==> config.mk <==
export PLATFORM = ihp-sg13g2
export DESIGN_NAME = icg_enable_ctrl
export DESIGN_NICKNAME = d
export VERILOG_FILES = /design/src/rtl/icg_pkg.sv /design/src/rtl/icg_sat_counter.sv /design/src/rtl/icg_enable_ctrl.sv
export SDC_FILE = /design/constraint.sdc
export NUM_CORES = 1
export LEC_CHECK = 0
export BUFFER_PORTS_ARGS = -buffer_cell sg13g2_buf_2
export CORE_UTILIZATION = 50
export CTS_CLUSTER_DIAMETER = 200
export CTS_CLUSTER_SIZE = 7
export DETAILED_ROUTE_END_ITERATION = 10
export MAX_ROUTING_LAYER = Metal4
export PLACE_DENSITY_LB_ADDON = 0.25
export SLEW_MARGIN = 20
export SYNTH_ARGS = -nofsm -noshare
export SYNTH_HDL_FRONTEND = slang
export SYNTH_SLANG_ARGS = --single-unit
==> constraint.sdc <==
create_clock -name wb_clk_i -period 1.4 [get_ports wb_clk_i]
set_input_delay 0 -clock wb_clk_i [delete_from_list [all_inputs] [get_ports wb_clk_i]]
set_output_delay 0 -clock wb_clk_i [all_outputs]
set_load 0.05 [all_outputs]
==> src/rtl/icg_pkg.sv <==
// rtl/icg_pkg.sv - shared clock-gate control package
// State encoding, default counter widths and the state-to-output decode.
package icg_pkg;

  localparam int IDLE_W_DEF = 8;
  localparam int WAKE_W_DEF = 4;
  localparam int STAT_W_DEF = 16;

  localparam logic [1:0] ST_RUN   = 2'd0;
  localparam logic [1:0] ST_DRAIN = 2'd1;
  localparam logic [1:0] ST_OFF   = 2'd2;
  localparam logic [1:0] ST_WAKE  = 2'd3;

  typedef struct packed {
    logic gate_en;
    logic ready;
    logic gated;
  } icg_out_t;

  // Outputs are a pure function of the state being entered.
  function automatic icg_out_t state_outputs(input logic [1:0] st);
    icg_out_t o;
    o.gate_en = (st != ST_OFF);
    o.ready   = (st == ST_RUN) || (st == ST_DRAIN);
    o.gated   = (st == ST_OFF);
    return o;
  endfunction

endpackage

==> src/rtl/icg_sat_counter.sv <==
// rtl/icg_sat_counter.sv - saturating up-counter with synchronous clear
// Clear has priority over increment; the count holds at all-ones.
module icg_sat_counter #(
  parameter int W = 8
) (
  input  logic         clk_i,
  input  logic         rst_ni,
  input  logic         clr_i,
  input  logic         inc_i,
  output logic [W-1:0] cnt_o
);

  localparam logic [W-1:0] CNT_ONE = W'(1);

  logic [W-1:0] cnt_q;
  logic [W-1:0] cnt_d;

  always_comb begin
    cnt_d = cnt_q;
    if (clr_i) begin
      cnt_d = '0;
    end else if (inc_i && (cnt_q != '1)) begin
      cnt_d = cnt_q + CNT_ONE;
    end
  end

  always_ff @(posedge clk_i) begin
    if (!rst_ni) begin
      cnt_q <= '0;
    end else begin
      cnt_q <= cnt_d;
    end
  end

  assign cnt_o = cnt_q;

endmodule

==> src/rtl/icg_enable_ctrl.sv <==
// rtl/icg_enable_ctrl.sv - idle-timeout clock-gate enable controller
// RUN -> DRAIN -> OFF -> WAKE -> RUN; all outputs registered from the next state.
module icg_enable_ctrl
  import icg_pkg::*;
#(
  parameter int IDLE_W = IDLE_W_DEF,
  parameter int WAKE_W = WAKE_W_DEF,
  parameter int STAT_W = STAT_W_DEF
) (
  input  logic              wb_clk_i,
  input  logic              wb_rst_ni,
  input  logic              req_i,
  input  logic              force_on_i,
  input  logic [IDLE_W-1:0] idle_limit_i,
  input  logic [WAKE_W-1:0] wake_delay_i,
  output logic              gate_en_o,
  output logic              ready_o,
  output logic              gated_o,
  output logic [STAT_W-1:0] gate_cnt_o
);

  localparam logic [WAKE_W-1:0] WAKE_ONE = WAKE_W'(1);
  localparam logic [IDLE_W:0]   IDLE_ONE = (IDLE_W+1)'(1);

  logic [1:0]        state_q, state_d;
  logic [WAKE_W-1:0] wake_cnt_q, wake_cnt_d;
  icg_out_t          out_q, out_d;

  logic [IDLE_W-1:0] idle_cnt;
  logic              idle_clr, idle_inc, gate_inc;
  logic              active;
  logic [IDLE_W:0]   idle_next;
  logic              limit_hit;

  assign active    = req_i | force_on_i;
  // One extra bit so a saturated idle_cnt still compares correctly.
  assign idle_next = {1'b0, idle_cnt} + IDLE_ONE;
  assign limit_hit = (idle_limit_i != '0) && (idle_next >= {1'b0, idle_limit_i});

  always_comb begin
    state_d    = state_q;
    wake_cnt_d = wake_cnt_q;
    idle_clr   = 1'b1;
    idle_inc   = 1'b0;
    gate_inc   = 1'b0;
    case (state_q)
      ST_RUN: begin
        if (!active && limit_hit) begin
          state_d = ST_DRAIN;
        end else if (!active) begin
          idle_clr = 1'b0;
          idle_inc = 1'b1;
        end
      end
      ST_DRAIN: begin
        if (active) begin
          state_d = ST_RUN;
        end else begin
          state_d  = ST_OFF;
          gate_inc = 1'b1;
        end
      end
      ST_OFF: begin
        if (active) begin
          state_d    = ST_WAKE;
          wake_cnt_d = wake_delay_i;
        end
      end
      ST_WAKE: begin
        // Requests are deliberately ignored here; wake always completes.
        if (wake_cnt_q != '0) begin
          wake_cnt_d = wake_cnt_q - WAKE_ONE;
        end else begin
          state_d = ST_RUN;
        end
      end
      default: state_d = ST_RUN;
    endcase
    out_d = state_outputs(state_d);
  end

  always_ff @(posedge wb_clk_i) begin
    if (!wb_rst_ni) begin
      state_q    <= ST_RUN;
      wake_cnt_q <= '0;
      out_q      <= state_outputs(ST_RUN);
    end else begin
      state_q    <= state_d;
      wake_cnt_q <= wake_cnt_d;
      out_q      <= out_d;
    end
  end

  icg_sat_counter #(.W(IDLE_W)) u_idle_cnt (
    .clk_i  (wb_clk_i),
    .rst_ni (wb_rst_ni),
    .clr_i  (idle_clr),
    .inc_i  (idle_inc),
    .cnt_o  (idle_cnt)
  );

  icg_sat_counter #(.W(STAT_W)) u_gate_cnt (
    .clk_i  (wb_clk_i),
    .rst_ni (wb_rst_ni),
    .clr_i  (1'b0),
    .inc_i  (gate_inc),
    .cnt_o  (gate_cnt_o)
  );

  assign gate_en_o = out_q.gate_en;
  assign ready_o   = out_q.ready;
  assign gated_o   = out_q.gated;

endmodule

**Word level (Yosys, flattened, before mapping)**

Cells that the tools add are included.

- $lt $le $gt $ge: 1
- Mux-type cells: 15
- Reductions and logical operators: 13
- Equal/unequal tests: 10
- Bitwise operators: 2
- Add/subtract/negate cells: 4

Operator list:

| operator | count |
|---|---|
| 16-bit by 1-bit adder with 16-bit output, second input constant | 1 |
| 16-bit inequality test, second input constant | 1 |
| 8-bit by 1-bit adder with 9-bit output, second input constant | 1 |
| 9-bit by 8-bit greater-or-equal comparator with 1-bit output | 1 |
| 8-bit by 1-bit adder with 8-bit output, second input constant | 1 |
| 2-bit 2-to-1 mux | 4 |
| 4-bit 2-to-1 mux | 2 |
| 8-bit inequality test, second input constant | 1 |
| 2-bit one-hot mux with 4 select lines | 1 |
| 4-bit one-hot mux with 2 select lines | 1 |
| 8-bit nonzero test | 1 |
| 1-bit 2-to-1 mux | 7 |
| 2-bit == test, second input constant | 3 |
| 2-bit inequality test, second input constant | 3 |
| 2-bit by 1-bit == test with 1-bit output, second input constant | 2 |
| 1-bit logical AND | 4 |
| 2-bit logical NOT | 2 |
| 4-bit nonzero test | 1 |
| 4-bit by 1-bit subtractor with 4-bit output, second input constant | 1 |
| 3-bit AND reduction | 1 |
| 2-bit nonzero test | 1 |
| 2-bit OR reduction | 1 |
| 1-bit logical NOT | 1 |
| 1-bit logical OR | 1 |
| 2 further kinds | 2 |

- Logic and storage cells: 52
- Register bits after elaboration: 33
- Input bits: 16
- Output and inout bits: 19

**Longest topological paths before layout**

Gate-level depths: netlist (run 1).

- Word-level depth: 8
- Depth in mapped cells: 10
- Depth with buffers taken out: 7

**By module**

From an unflattened synthesis (run 1), not the netlist that was laid out.

- Cells, all modules: 263
- Area total of the unflattened synthesis: 3886.2 µm²

By module, submodules not included:

| module | seq. area each (µm²) | area each (µm²) | cells an instance | instances |
|---|---|---|---|---|
| icg_sat_counter at u_gate_cnt | 783.8 | 1578.5 | 95 | 1 |
| icg_enable_ctrl | 440.9 | 1531.1 | 122 | 1 |
| icg_sat_counter at u_idle_cnt | 391.9 | 776.6 | 46 | 1 |

**Least setup slack after synthesis (run 1)**

No wires, ideal clock.

- Path type: flip-flop to flip-flop
- Start: register u_gate_cnt.cnt_q[1], in the netlist u_gate_cnt.cnt_o[1]
- End: register u_gate_cnt.cnt_q[15], in the netlist u_gate_cnt.cnt_o[15]
- Required time: 1.275 ns
- Path buffers: 0
- Library setup time: 0.125 ns
- Cell stages (with the launch flop): 7
- Setup slack: -0.113 ns
- Period minus slack after synthesis: 1.513 ns
- Arrival: 1.388 ns
- Cell sequence: dfrbpq_1 > and4_1 > nand4_1 > nor3_1 > nand3_1 > or2_1 > a21oi_1

- Cells in the longest elaborated chain, start to end: 2
- Elaborated cells between the ends (all ways): 3
- Classes of those cells: 1 x add/sub; 1 x eq/ne; 1 x reduce/logical

RTL lines:

| element | RTL line | source |
|---|---|---|
| start: declaration | icg_sat_counter.sv:15 | `logic [W-1:0] cnt_q;` |
| start signal: assignment | icg_sat_counter.sv:31 | `cnt_q <= cnt_d;` |
| parallel branches: the longest is 2 deep, another holds 16-bit by 1-bit adder with 16-bit output | n/a |  |

Parallel ways; which one is timed is not known.
A chain may end at the register's enable or synchronous reset.

**Final worst setup path (run 1)**

- Start: register u_idle_cnt.cnt_q[3], in the netlist u_idle_cnt.cnt_o[3]
- End: register state_q[0]

- Cells in the longest elaborated chain, start to end: 6

RTL lines:

| element | RTL line | source |
|---|---|---|
| start: declaration | icg_sat_counter.sv:15 |  |
| start signal: assignment | icg_sat_counter.sv:31 |  |
| 8-bit by 1-bit adder with 9-bit output | icg_enable_ctrl.sv:37 | `assign idle_next = {1'b0, idle_cnt} + IDLE_ONE;` |
| 9-bit by 8-bit greater-or-equal comparator with 1-bit output | icg_enable_ctrl.sv:38 | `assign limit_hit = (idle_limit_i != '0) && (idle_next >= {1'b0, idle_limit_i});` |
| 1-bit logical AND | icg_enable_ctrl.sv:38 |  |
| 1-bit logical AND | icg_enable_ctrl.sv:48 | `if (!active && limit_hit) begin` |
| 2-bit 2-to-1 mux | icg_enable_ctrl.sv:48 |  |
| 2-bit one-hot mux with 4 select lines | icg_enable_ctrl.sv:46 | `case (state_q)` |
| end signal: assignment | icg_enable_ctrl.sv:88 | `state_q <= state_d;` |
| end: declaration | icg_enable_ctrl.sv:25 | `logic [1:0] state_q, state_d;` |

Every way passes these cells.

==> summary.md, run 1 <==
| Metric | Value |
|---|---|
| CP Data Arrival Time | approximately 1500 ps |
| Reg-to-Reg End | state_q[0] |
| GRT Util Overall | under 10% |
| 1st-iter DRT viols | 140 |
| Via-to-Cell Ratio | between 5 and 6 |
| ANT cells | 0 |
| Fillcell total | 350 |
| Worst-margin pin slew | 333 ps |
| GP Congestion | 0.591 |
| Max-slew headroom | 86.7% |
| # DRC | 0 |
| Setup Viol. Count Final | 1 |
| Clock skew | between 3 and 4 ps |
| Crit path kind | reg2reg |
| First-pass GRT wire length | ~11 mm |
| Die Y | ~120 um |
| Clk Latency, worst-skew pair | about 220 ps |
| Routed wire length | approximately 7 mm |
| Reg-to-reg critical path startpoint | u_idle_cnt.cnt_o[3] |
| Detailed Routing Iterations Pass 1 | 4 |
| Die area | 0.0143 sq mm |
| Core area | about 0.0067 sq mm |
| Syn_area_per_cell | around 15 sq um |
| Worst Reg2Reg Path Length in Cells | 12 |
| Power Dens Cells | about 400 mW/mm^2 |
| Share of layout cells above drive strength 1 | between 20% and 30% |
| Status | finished, violations left |
| Sequential-to-total area share from yosys stat | 45.4% |
| Clk root buf | buf_4 |
| Worst hold path type | in2reg |
| Crit share post-route | 103% |
| Layout area overhead | 27.4% |
| WHS | approximately 40 ps |
| Worst hold start | wake_delay_i[0] |
| CTS Buf Count | 9 |
| Failing checks | negative setup slack |
| Largest net degree at the start of global routing | 9 |
| Worst setup margin | -37.8 ps |
| Metal2 WL | around 3.8 mm |
| H-tree lvl count | 3 |
| Worst-path clk slew | approximately 40 ps |
| Mapped Cells | 235 |
| Worst Setup End Kind | register |
| WHS Endpoint | wake_cnt_q[0] |
| Largest cells by area after synthesis | dfrbpq_1 (45%), a21oi_1 (4.8%), nand3_1 (4.8%) |
| Number of global-route vias before repair | 1866 |
| IO Port Bufs | 34 |
| Non-Filler Instances | about 340 |
| Max VDD drop | between 6 and 7 mV |
| Vias | around 1900 |
| Fin crit period | around 1400 ps |
| Total congestion overflow | 0 |
| Placed Cells | around 320 |
| CTS tree | done |
| Post-DP HPWL | 5.04 mm |
| Seq cells post-synth | 33 |
| Synth warn | 1 |
| Leak | ~150 nW |
| WHS Path Cells | 3 |
| Fmax | 695 MHz |
| DR WL/cell | 19.9 um |
| Num ports | 35 |
| Tap cell count | 0 |
| Max-fanout violation count | 0 |
| Cell taking the most area after synthesis | dfrbpq_1 |
| Maximum root-to-sink buffer count | 2 |
| Initial Util | 53.4% |
| Site row count | 21 |
| Slew Viols, Final | 0 |
| Metal4 wire len | 184 um |
| Final Hold Vio Count | 0 |
| RSZ-0062 raised after global routing | yes |
| Die width | between 100 and 150 um |
| CP required | about 1500 ps |
| Yosys cell types | 31 |
| Initial antenna violation count | 0 |
| Final nets | around 350 |
| Synth top area share | 45.4% |
| CP startpoint kind | register |
| Clock Sinks | 33 |
| FF-to-FF setup slack | -40 ps |
| Crit-path max FO | 3 |
| DR WL Metal3 | between 2 and 3 mm |
| ANT nets after route | 0 |
| Mapped Area | ~0.0036 sq mm |
| Max-capacitance violation count | 0 |
-- flip-flops by register name, indices dropped and copies added, names as in the netlist --
| name | count |
|---|---|
| gate_en_o | 1 |
| gated_o | 1 |
| ready_o | 1 |
| state_q | 2 |
| u_gate_cnt.cnt_o | 16 |
| u_idle_cnt.cnt_o | 8 |
| wake_cnt_q | 4 |
-- where the power goes --
part,internal (mW),total (mW),switching (mW)
combinational,0.0283,0.0752,0.0468
sequential,1.27,1.27,0.000420
clock,0.250,0.479,0.229
total,1.55,1.82,0.276
-- what timing repair did --
item,CTS,global route
hold buffers,1,0
hold endpoints to repair,5,0
setup buffers,4,5
cloned,0,0
pin swaps,5,15
resized for setup,8,12
endpoints found under the setup margin,9,10
-- critical path: stages, from the launching register on --
cell and delay (ps):
dfrbpq_2 190, nand4_1 140, buf_2 130, buf_1 70
buf_1 70, buf_1 80, buf_1 70, nand2_1 60
a21oi_2 80, nor4_2 90, a21o_2 170, buf_1 80
a21o_1 90
-- how the worst max path moves through the flow --
stage | startpoint | to | slack (ps) | depth (start not counted)
4_1_cts | u_idle_cnt.cnt_o[2] | u_idle_cnt.cnt_o[2] | -2 | 9
5_1_grt | u_idle_cnt.cnt_o[2] | state_q[0] | -130 | 12
3_3_place_gp | u_idle_cnt.cnt_o[2] | u_idle_cnt.cnt_o[2] | -30 | 10
2_1_floorplan | u_idle_cnt.cnt_o[1] | state_q[0] | -6 | 9
6_report | u_idle_cnt.cnt_o[3] | state_q[0] | -40 | 12
3_5_place_dp | u_idle_cnt.cnt_o[2] | u_idle_cnt.cnt_o[2] | -70 | 10
-- per-stage QoR --
step                instance area [sq um]  worst slack (ps)  setup TNS (ps)  util [%]  total power, mW
floorplan                            3810             -6.07           -6.07         -             1.32
finish                               4540             -37.8           -37.8      68.1             1.82
global placement                     4190             -27.9           -50.5      62.8             1.35
global route                         4540              -135            -782      68.1             1.89
detailed placement                   4190             -67.5            -353      62.8             1.35
CTS                                  4430             -2.03           -2.03      66.4             1.84
-- cell usage after synthesis, drive strengths merged --
cell and count:
dfrbpq 33, nor2 24, a21oi 19, nand3 19, nand2 18, o21ai 18, inv 13, nor3 13
and2 10, buf 7, nand2b 7, nand4 6, nor4 6, xnor2 6, xor2 6, a22oi 5
nor2b 5, or2 5, a21o 3, and4 3, a221oi 2, mux2 2, nand3b 2, and3 1
or3 1, tiehi 1
-- placed cells by master, fill, tap and decap left out, types with 2 or more instances in the layout --
cell type | synthesis | routed
nor3_2 | 1 | 7
and2_1 | 10 | 10
nand3b_1 | 2 | 2
nand4_1 | 6 | 6
xor2_1 | 6 | 6
or2_1 | 5 | 5
xnor2_1 | 6 | 6
nor2b_1 | 5 | 5
nand3_1 | 19 | 19
and4_1 | 3 | 3
buf_8 | 3 | 2
mux2_1 | 2 | 2
dfrbpq_2 | 0 | 5
dfrbpq_1 | 33 | 28
buf_1 | 3 | 21
nor2_1 | 23 | 23
inv_1 | 13 | 20
nand2_1 | 18 | 17
nand2b_1 | 7 | 7
a21oi_1 | 19 | 18
tiehi | 1 | 33
a22oi_1 | 5 | 5
nor4_1 | 4 | 3
o21ai_1 | 18 | 18
nor3_1 | 12 | 6
buf_2 | 1 | 41
a21o_1 | 3 | 2
buf_4 | 0 | 10
nor4_2 | 2 | 3
a221oi_1 | 2 | 2
-- cell type report --
class                   count  area (sq um)  share of cell area, %
multi-input cells         181          1830                   40.3
flip-flops and latches     33          1630                   35.8
clock buffers               9           131                   2.88
tie cells                  33           240                   5.28
repair buffers             66           602                   13.3
inverters                  13          70.8                   1.56
clock inverters             7          38.1                  0.840
-- per-layer routing --
layer   vias to the layer above  part of all wire [%]  track usage [%]
Metal1                     1023                     -                -
Metal2                      825                    56             17.6
Metal3                       47                    41             10.3
Metal4                        0                   2.7                0
Metal5                        -                     0                -
-- logic make-up after synthesis --
group,Yosys count,share of synthesized area [%]
AO/OA/AOI/OAI,47,12.8
XOR/XNOR,12,4.89
buffers and inverters,20,4.84
flip-flops,33,45.4
multiplexers,2,1.02
other,1,0.204
AND/OR/NAND/NOR,120,30.8
No activity file was read; power rests on OpenSTA's default activity.
==> run 2: changes to the inputs <==
--- a/config.mk
+++ b/config.mk
@@ -7,6 +7,7 @@
 export LEC_CHECK = 0
 export BUFFER_PORTS_ARGS = -buffer_cell sg13g2_buf_2
 export CORE_UTILIZATION = 50
+export CTS_BUF_LIST = sg13g2_buf_8
 export CTS_CLUSTER_DIAMETER = 200
 export CTS_CLUSTER_SIZE = 7
 export DETAILED_ROUTE_END_ITERATION = 10
==> run 2 against run 1 <==
Count of clock-buffer cells in the layout did not move; sequential cell count unchanged; power is 16% higher; maximum frequency is 1.6% higher; hold slack improved by 4.7 ps; the run still ends with negative setup slack unresolved; wire length is 1.3% lower; non-clock buffer count decreased by 2; die area is the same; cell area grew 1.3%; sequential share of layout area down 0.45 points; largest cell class unchanged.
==> summary.md, run 2 (synthesis results as in run 1) <==
| Metric | Value |
|---|---|
| CTS tree | done |
| Die area | between 0.01 and 0.015 sq mm |
| Clk Latency, worst-skew pair | around 170 ps |
| Detailed Routing Iterations Pass 1 | 4 |
| Initial Util | 53.4% |
| Initial antenna violation count | 0 |
| # DRC | 0 |
| Worst Setup End Kind | register |
| Clock skew | about 2.4 ps |
| Setup WS pre-CTS | -67.5 ps |
| Core area | 0.00667 sq mm |
| Area of the multi-input gates | around 0.0018 sq mm |
| Share of layout cells above drive strength 1 | a little over a fifth |
| Commonest cells after routing, fill and taps aside | buf_2 (41), tiehi (33), dfrbpq_1 (28) |
| Crit share post-route | 101% |
| Via-to-Cell Ratio | about 5.5 |
| Max VDD drop | between 4 and 5 mV |
| WHS | about 45 ps |
| Total Power | around 2.1 mW |
| Clk root buf | buf_8 |
| Failing checks | negative setup slack |
| Max-slew headroom | around 86% |
| DR WL/cell | about 20 um |
| CP startpoint kind | register |
| Fmax | 706 MHz |
| CP Data Arrival Time | ~1500 ps |
| H-tree lvl count | 3 |
| Number of flip-flops in the largest register | 16 |
| Die Y | between 100 and 150 um |
| RSZ-0062 raised after global routing | yes |
| Largest net degree at the start of global routing | 9 |
| Clock Sinks | 33 |
| Most common cell after layout, fill and taps aside | buf_2 |
| Final nets | 351 |
| Power Dens Cells | roughly 460 mW/mm^2 |
| 1st-iter DRT viols | approximately 110 |
| Leak | 151 nW |
| # hold bufs at CTS | 0 |
| CTS Buf Count | 9 |
| Final Hold Vio Count | 0 |
| Max-fanout violation count | 0 |
| First-pass GRT wire length | ~11 mm |
| Reg area | between 0.0015 and 0.002 sq mm |
| Die width | 119 um |
| Site row count | 21 |
| Crit-path max FO | 3 |
| GRT Util Overall | a little under a tenth |
| Worst-path clk slew | approximately 30 ps |
| Cell area after layout | between 0.004 and 0.005 sq mm |
| Slew Viols, Final | 0 |
| Vias | roughly 1900 |
| Fin crit period | approximately 1400 ps |
| Number of global-route vias before repair | 1870 |
| GP Congestion | slightly below 0.6 |
| Num ports | 35 |
| ANT nets after route | 0 |
| Status | finished, violations left |
| Tap cell count | 0 |
| Max-capacitance violation count | 0 |
| Total congestion overflow | 0 |
| CP required | between 1000 and 1500 ps |
| ANT cells | 0 |
| Crit path kind | reg2reg |
| Fillcell total | about 340 |
| Post-DP HPWL | just over 5 mm |
| Dpl cell area | roughly 0.0042 sq mm |
| Setup Viol. Count Final | 1 |
| Layout area overhead | 29.0% |
| IO Port Bufs | 34 |
| Maximum root-to-sink buffer count | 2 |
| Worst-margin pin slew | roughly 360 ps |
| Routed wire length | between 6 and 7 mm |
| Worst hold path type | in2reg |
| Worst setup margin | -15.4 ps |
-- run 2: cell count changes in the layout (fill, tap and decap cells not counted) --
cell           before  now
buf_1              21   20
dlygate4sd3_1       1    0
buf_8               2   11
buf_4              10    1
-- run 2: power by group --
| part | internal, mW | switching, mW |
|---|---|---|
| clock network | 0.486 | 0.274 |
| registers | 1.27 | 0.000451 |
| logic | 0.0268 | 0.0462 |
-- run 2: path summary, 6_finish.rpt --
path | from | endpoint | slack (ps) | cells after the start
hold reg to reg | wake_cnt_q[3] | wake_cnt_q[3] | 300 | 2
hold / removal | wb_rst_ni | u_gate_cnt.cnt_o[3] | 50 | 2
setup reg to reg | u_idle_cnt.cnt_o[3] | state_q[0] | -20 | 12
setup / recovery | u_idle_cnt.cnt_o[3] | state_q[0] | -20 | 12
-- run 2: per-stage QoR --
| stage | instances | TNS [ps] | utilization, % |
|---|---|---|---|
| after floorplan | 267 | -6.07 | - |
| after global placement | 317 | -50.5 | 62.8 |
| after detailed placement | 317 | -353 | 62.8 |
| after CTS | 336 | 0 | 67.3 |
| after global routing | 340 | -686 | 68.9 |
| final | 340 | -15.4 | 68.9 |
-- run 2: what timing repair did --
action / CTS / global route
endpoints found under the hold margin: 0 / 0
setup endpoints to repair: 9 / 10
pin swaps: 5 / 15
gates resized for setup: 8 / 12
setup buffers: 3 / 5
-- run 2: area by class of cell --
type | count | area share, %
Timing Repair Buffer | 64 | 12.6
Inverter | 13 | 1.54
Clock buffer | 9 | 4.62
Multi-Input combinational cell | 181 | 39.8
Tie cell | 33 | 5.21
Sequential cell | 33 | 35.4
Clock inverter | 7 | 0.829
-- run 2: critical path, stage by stage (launching register included) --
cell and delay, ps:
dfrbpq_2 180, nand4_1 150, buf_2 130, buf_1 70, buf_1 70, buf_1 80
buf_1 70, nand2_1 50, a21oi_2 60, nor4_2 90, a21o_2 170, buf_1 80
a21o_1 90
-- run 2: per-layer routing --
layer | routed length, um | GRT usage (%) | part of all wire, % | vias to the layer above
Metal5 | 0 | - | 0 | -
Metal1 | - | - | - | 1020
Metal4 | 218 | 0 | 3.2 | 0
Metal3 | 2770 | 10.3 | 41 | 37
Metal2 | 3720 | 17.8 | 55 | 826
==> run 3: changes to the inputs <==
--- a/config.mk
+++ b/config.mk
@@ -13,6 +13,7 @@
 export DETAILED_ROUTE_END_ITERATION = 10
 export MAX_ROUTING_LAYER = Metal4
 export PLACE_DENSITY_LB_ADDON = 0.25
+export SETUP_SLACK_MARGIN = 0.2
 export SLEW_MARGIN = 20
 export SYNTH_ARGS = -nofsm -noshare
 export SYNTH_HDL_FRONTEND = slang
==> run 3 against run 2 <==
The flow now finishes without violations; clock skew rose by 0.82 ps; clock power up 0.5%; power is 0.34% higher; die area stayed put; sequential share of layout area decreased by 1.2 points; largest cell class unchanged; largest power group unchanged.
==> summary.md, run 3 (synthesis results as in run 1) <==
| Metric | Value |
|---|---|
| Status | finished clean |
| WHS Path Cells | 2 |
| Worst setup margin | around 38 ps |
| GP Congestion | about 0.6 |
| Most common cell after layout, fill and taps aside | buf_2 |
| Max-fanout violation count | 0 |
| ANT cells | 0 |
| Share of layout cells above drive strength 1 | 22.3% |
| Worst-path clk slew | roughly 30 ps |
| WHS Endpoint | u_gate_cnt.cnt_o[11] |
| CP Data Arrival Time | about 1400 ps |
| Crit share post-route | between 90% and 100% |
| Reg area | ~0.0016 sq mm |
| Worst hold path type | in2reg |
| Crit path kind | reg2reg |
| Switch Pwr | 0.325 mW |
| Layout area overhead | 33.8% |
| CP required | around 1400 ps |
| Worst-margin pin slew | between 200 and 300 ps |
| Dpl cell area | 0.00418 sq mm |
| Final Hold Vio Count | 0 |
| Leak | around 150 nW |
| First-pass GRT wire length | 10.7 mm |
| Via-to-Cell Ratio | between 5 and 6 |
| Post-DP HPWL | 5.19 mm |
| Setup WS pre-CTS | between 9 and 10 ps |
| IO Port Bufs | 34 |
| Max-slew headroom | just under 90% |
| CTS tree | done |
| Number of global-route vias before repair | roughly 1800 |
| Cell area after layout | 0.00477 sq mm |
| Setup Viol. Count Final | 0 |
| GRT Util Overall | a little over 9% |
| Max VDD drop | 2.93 mV |
| Clock skew | roughly 3.2 ps |
| Reg-to-Reg End | u_idle_cnt.cnt_o[7] |
| Worst Reg2Reg Path Length in Cells | 9 |
| Metal2 WL | between 4 and 5 mm |
| CTS Buf Count | 9 |
| Crit-path max FO | 4 |
| Total Power | ~2.1 mW |
| Max-capacitance violation count | 0 |
| Clock Sinks | 33 |
| Fin crit period | roughly 1400 ps |
| Die width | around 120 um |
| DR WL/cell | approximately 20 um |
| Metal4 wire len | 262 um |
| Setup TNS | 0 ps |
| 1st-iter DRT viols | 77 |
| Num ports | 35 |
| Largest net degree at the start of global routing | 9 |
| Reg-to-reg critical path startpoint | u_idle_cnt.cnt_o[2] |
| Routed wire length | around 7.0 mm |
| Area of the multi-input gates | about 0.0019 sq mm |
| Slew Viols, Final | 0 |
| WHS | around 43 ps |
| Fillcell total | 323 |
| Placed Cells | between 300 and 400 |
| Detailed Routing Iterations Pass 1 | 4 |
| Internal power | between 1.5 and 2 mW |
| Initial Util | between 50% and 60% |
| Die Y | between 100 and 150 um |
| Tap cell count | 0 |
| Site row count | 21 |
| ANT nets after route | 0 |
| Clk Latency, worst-skew pair | 170 ps |
| Vias | between 1500 and 2000 |
| Logic gate share of total power | under 10% |
| Power Dens Cells | between 400 and 500 mW/mm^2 |
| H-tree lvl count | 3 |
| Fmax | approximately 730 MHz |
| Non-Filler Instances | 358 |
| # DRC | 0 |
| DR WL Metal3 | 2.68 mm |
| Final nets | ~370 |
| Clk root buf | buf_8 |
| Initial antenna violation count | 0 |
| RSZ-0062 raised after global routing | yes |
| Sw Ratio | between 10% and 20% |
| Core area | 0.00667 sq mm |
| Seq pwr share | 60.3% |
| Clk pwr share | 36.2% |
| Maximum root-to-sink buffer count | 2 |
| Commonest cells after routing, fill and taps aside | buf_2 (40), buf_1 (38), tiehi (33) |
| Number of flip-flops in the largest register | 16 |
| CP startpoint kind | register |
| Worst hold start | wb_rst_ni |
| FF-to-FF setup slack | about 38 ps |
| Final core utilization | 71.5% |
| Die area | between 0.01 and 0.015 sq mm |
| Total congestion overflow | 0 |
| Worst Setup End Kind | register |
-- run 3: power by group through the flow --
| stage | sequential, mW | clock, mW | combinational (mW) |
|---|---|---|---|
| after global routing | 1.27 | 0.819 | 0.0823 |
| final | 1.27 | 0.764 | 0.0740 |
| after CTS | 1.27 | 0.771 | 0.0703 |
| after detailed placement | 1.28 | 0 | 0.0677 |
| after floorplan | 1.28 | 0 | 0.0401 |
| after global placement | 1.28 | 0 | 0.0673 |
-- run 3: critical path, stage by stage, from the launching register on --
cell,delay (ps)
dfrbpq_2,200
nand4_1,110
buf_2,120
o21ai_1,110
a21oi_1,90
or3_1,180
nor4_2,100
a21o_1,170
buf_2,110
nor3_1,40
-- run 3: what timing repair did --
| item | in CTS | in global routing |
|---|---|---|
| resized for setup | 13 | 14 |
| setup buffers | 6 | 23 |
| hold buffers | 0 | 0 |
| endpoints found under the setup margin | 23 | 24 |
| pin swaps | 13 | 22 |
-- run 3: layout make-up --
class,count,share of cell area (%)
clock inverter,7,0.799
sequential,33,34.2
inverter,13,1.48
multi-input combinational,181,38.8
tie,33,5.02
clock buffer,9,4.45
timing repair buffer,82,15.2
-- run 3: metal layers --
layer | up-vias | track usage [%] | share of wire, %
Metal1 | 1053 | - | -
Metal2 | 857 | 17.7 | 58
Metal5 | - | - | 0
Metal4 | 0 | 0.266 | 3.7
Metal3 | 51 | 9.75 | 38
-- run 3: worst max-delay path by stage --
| stage | startpoint | end | cells past startpoint |
|---|---|---|---|
| after floorplan | u_idle_cnt.cnt_o[1] | u_idle_cnt.cnt_o[3] | 9 |
| after global placement | u_idle_cnt.cnt_o[0] | u_idle_cnt.cnt_o[3] | 9 |
| after detailed placement | u_idle_cnt.cnt_o[0] | u_idle_cnt.cnt_o[3] | 9 |
| after CTS | u_idle_cnt.cnt_o[0] | u_idle_cnt.cnt_o[5] | 9 |
| after global routing | u_idle_cnt.cnt_o[2] | u_idle_cnt.cnt_o[6] | 9 |
| final | u_idle_cnt.cnt_o[2] | u_idle_cnt.cnt_o[7] | 9 |
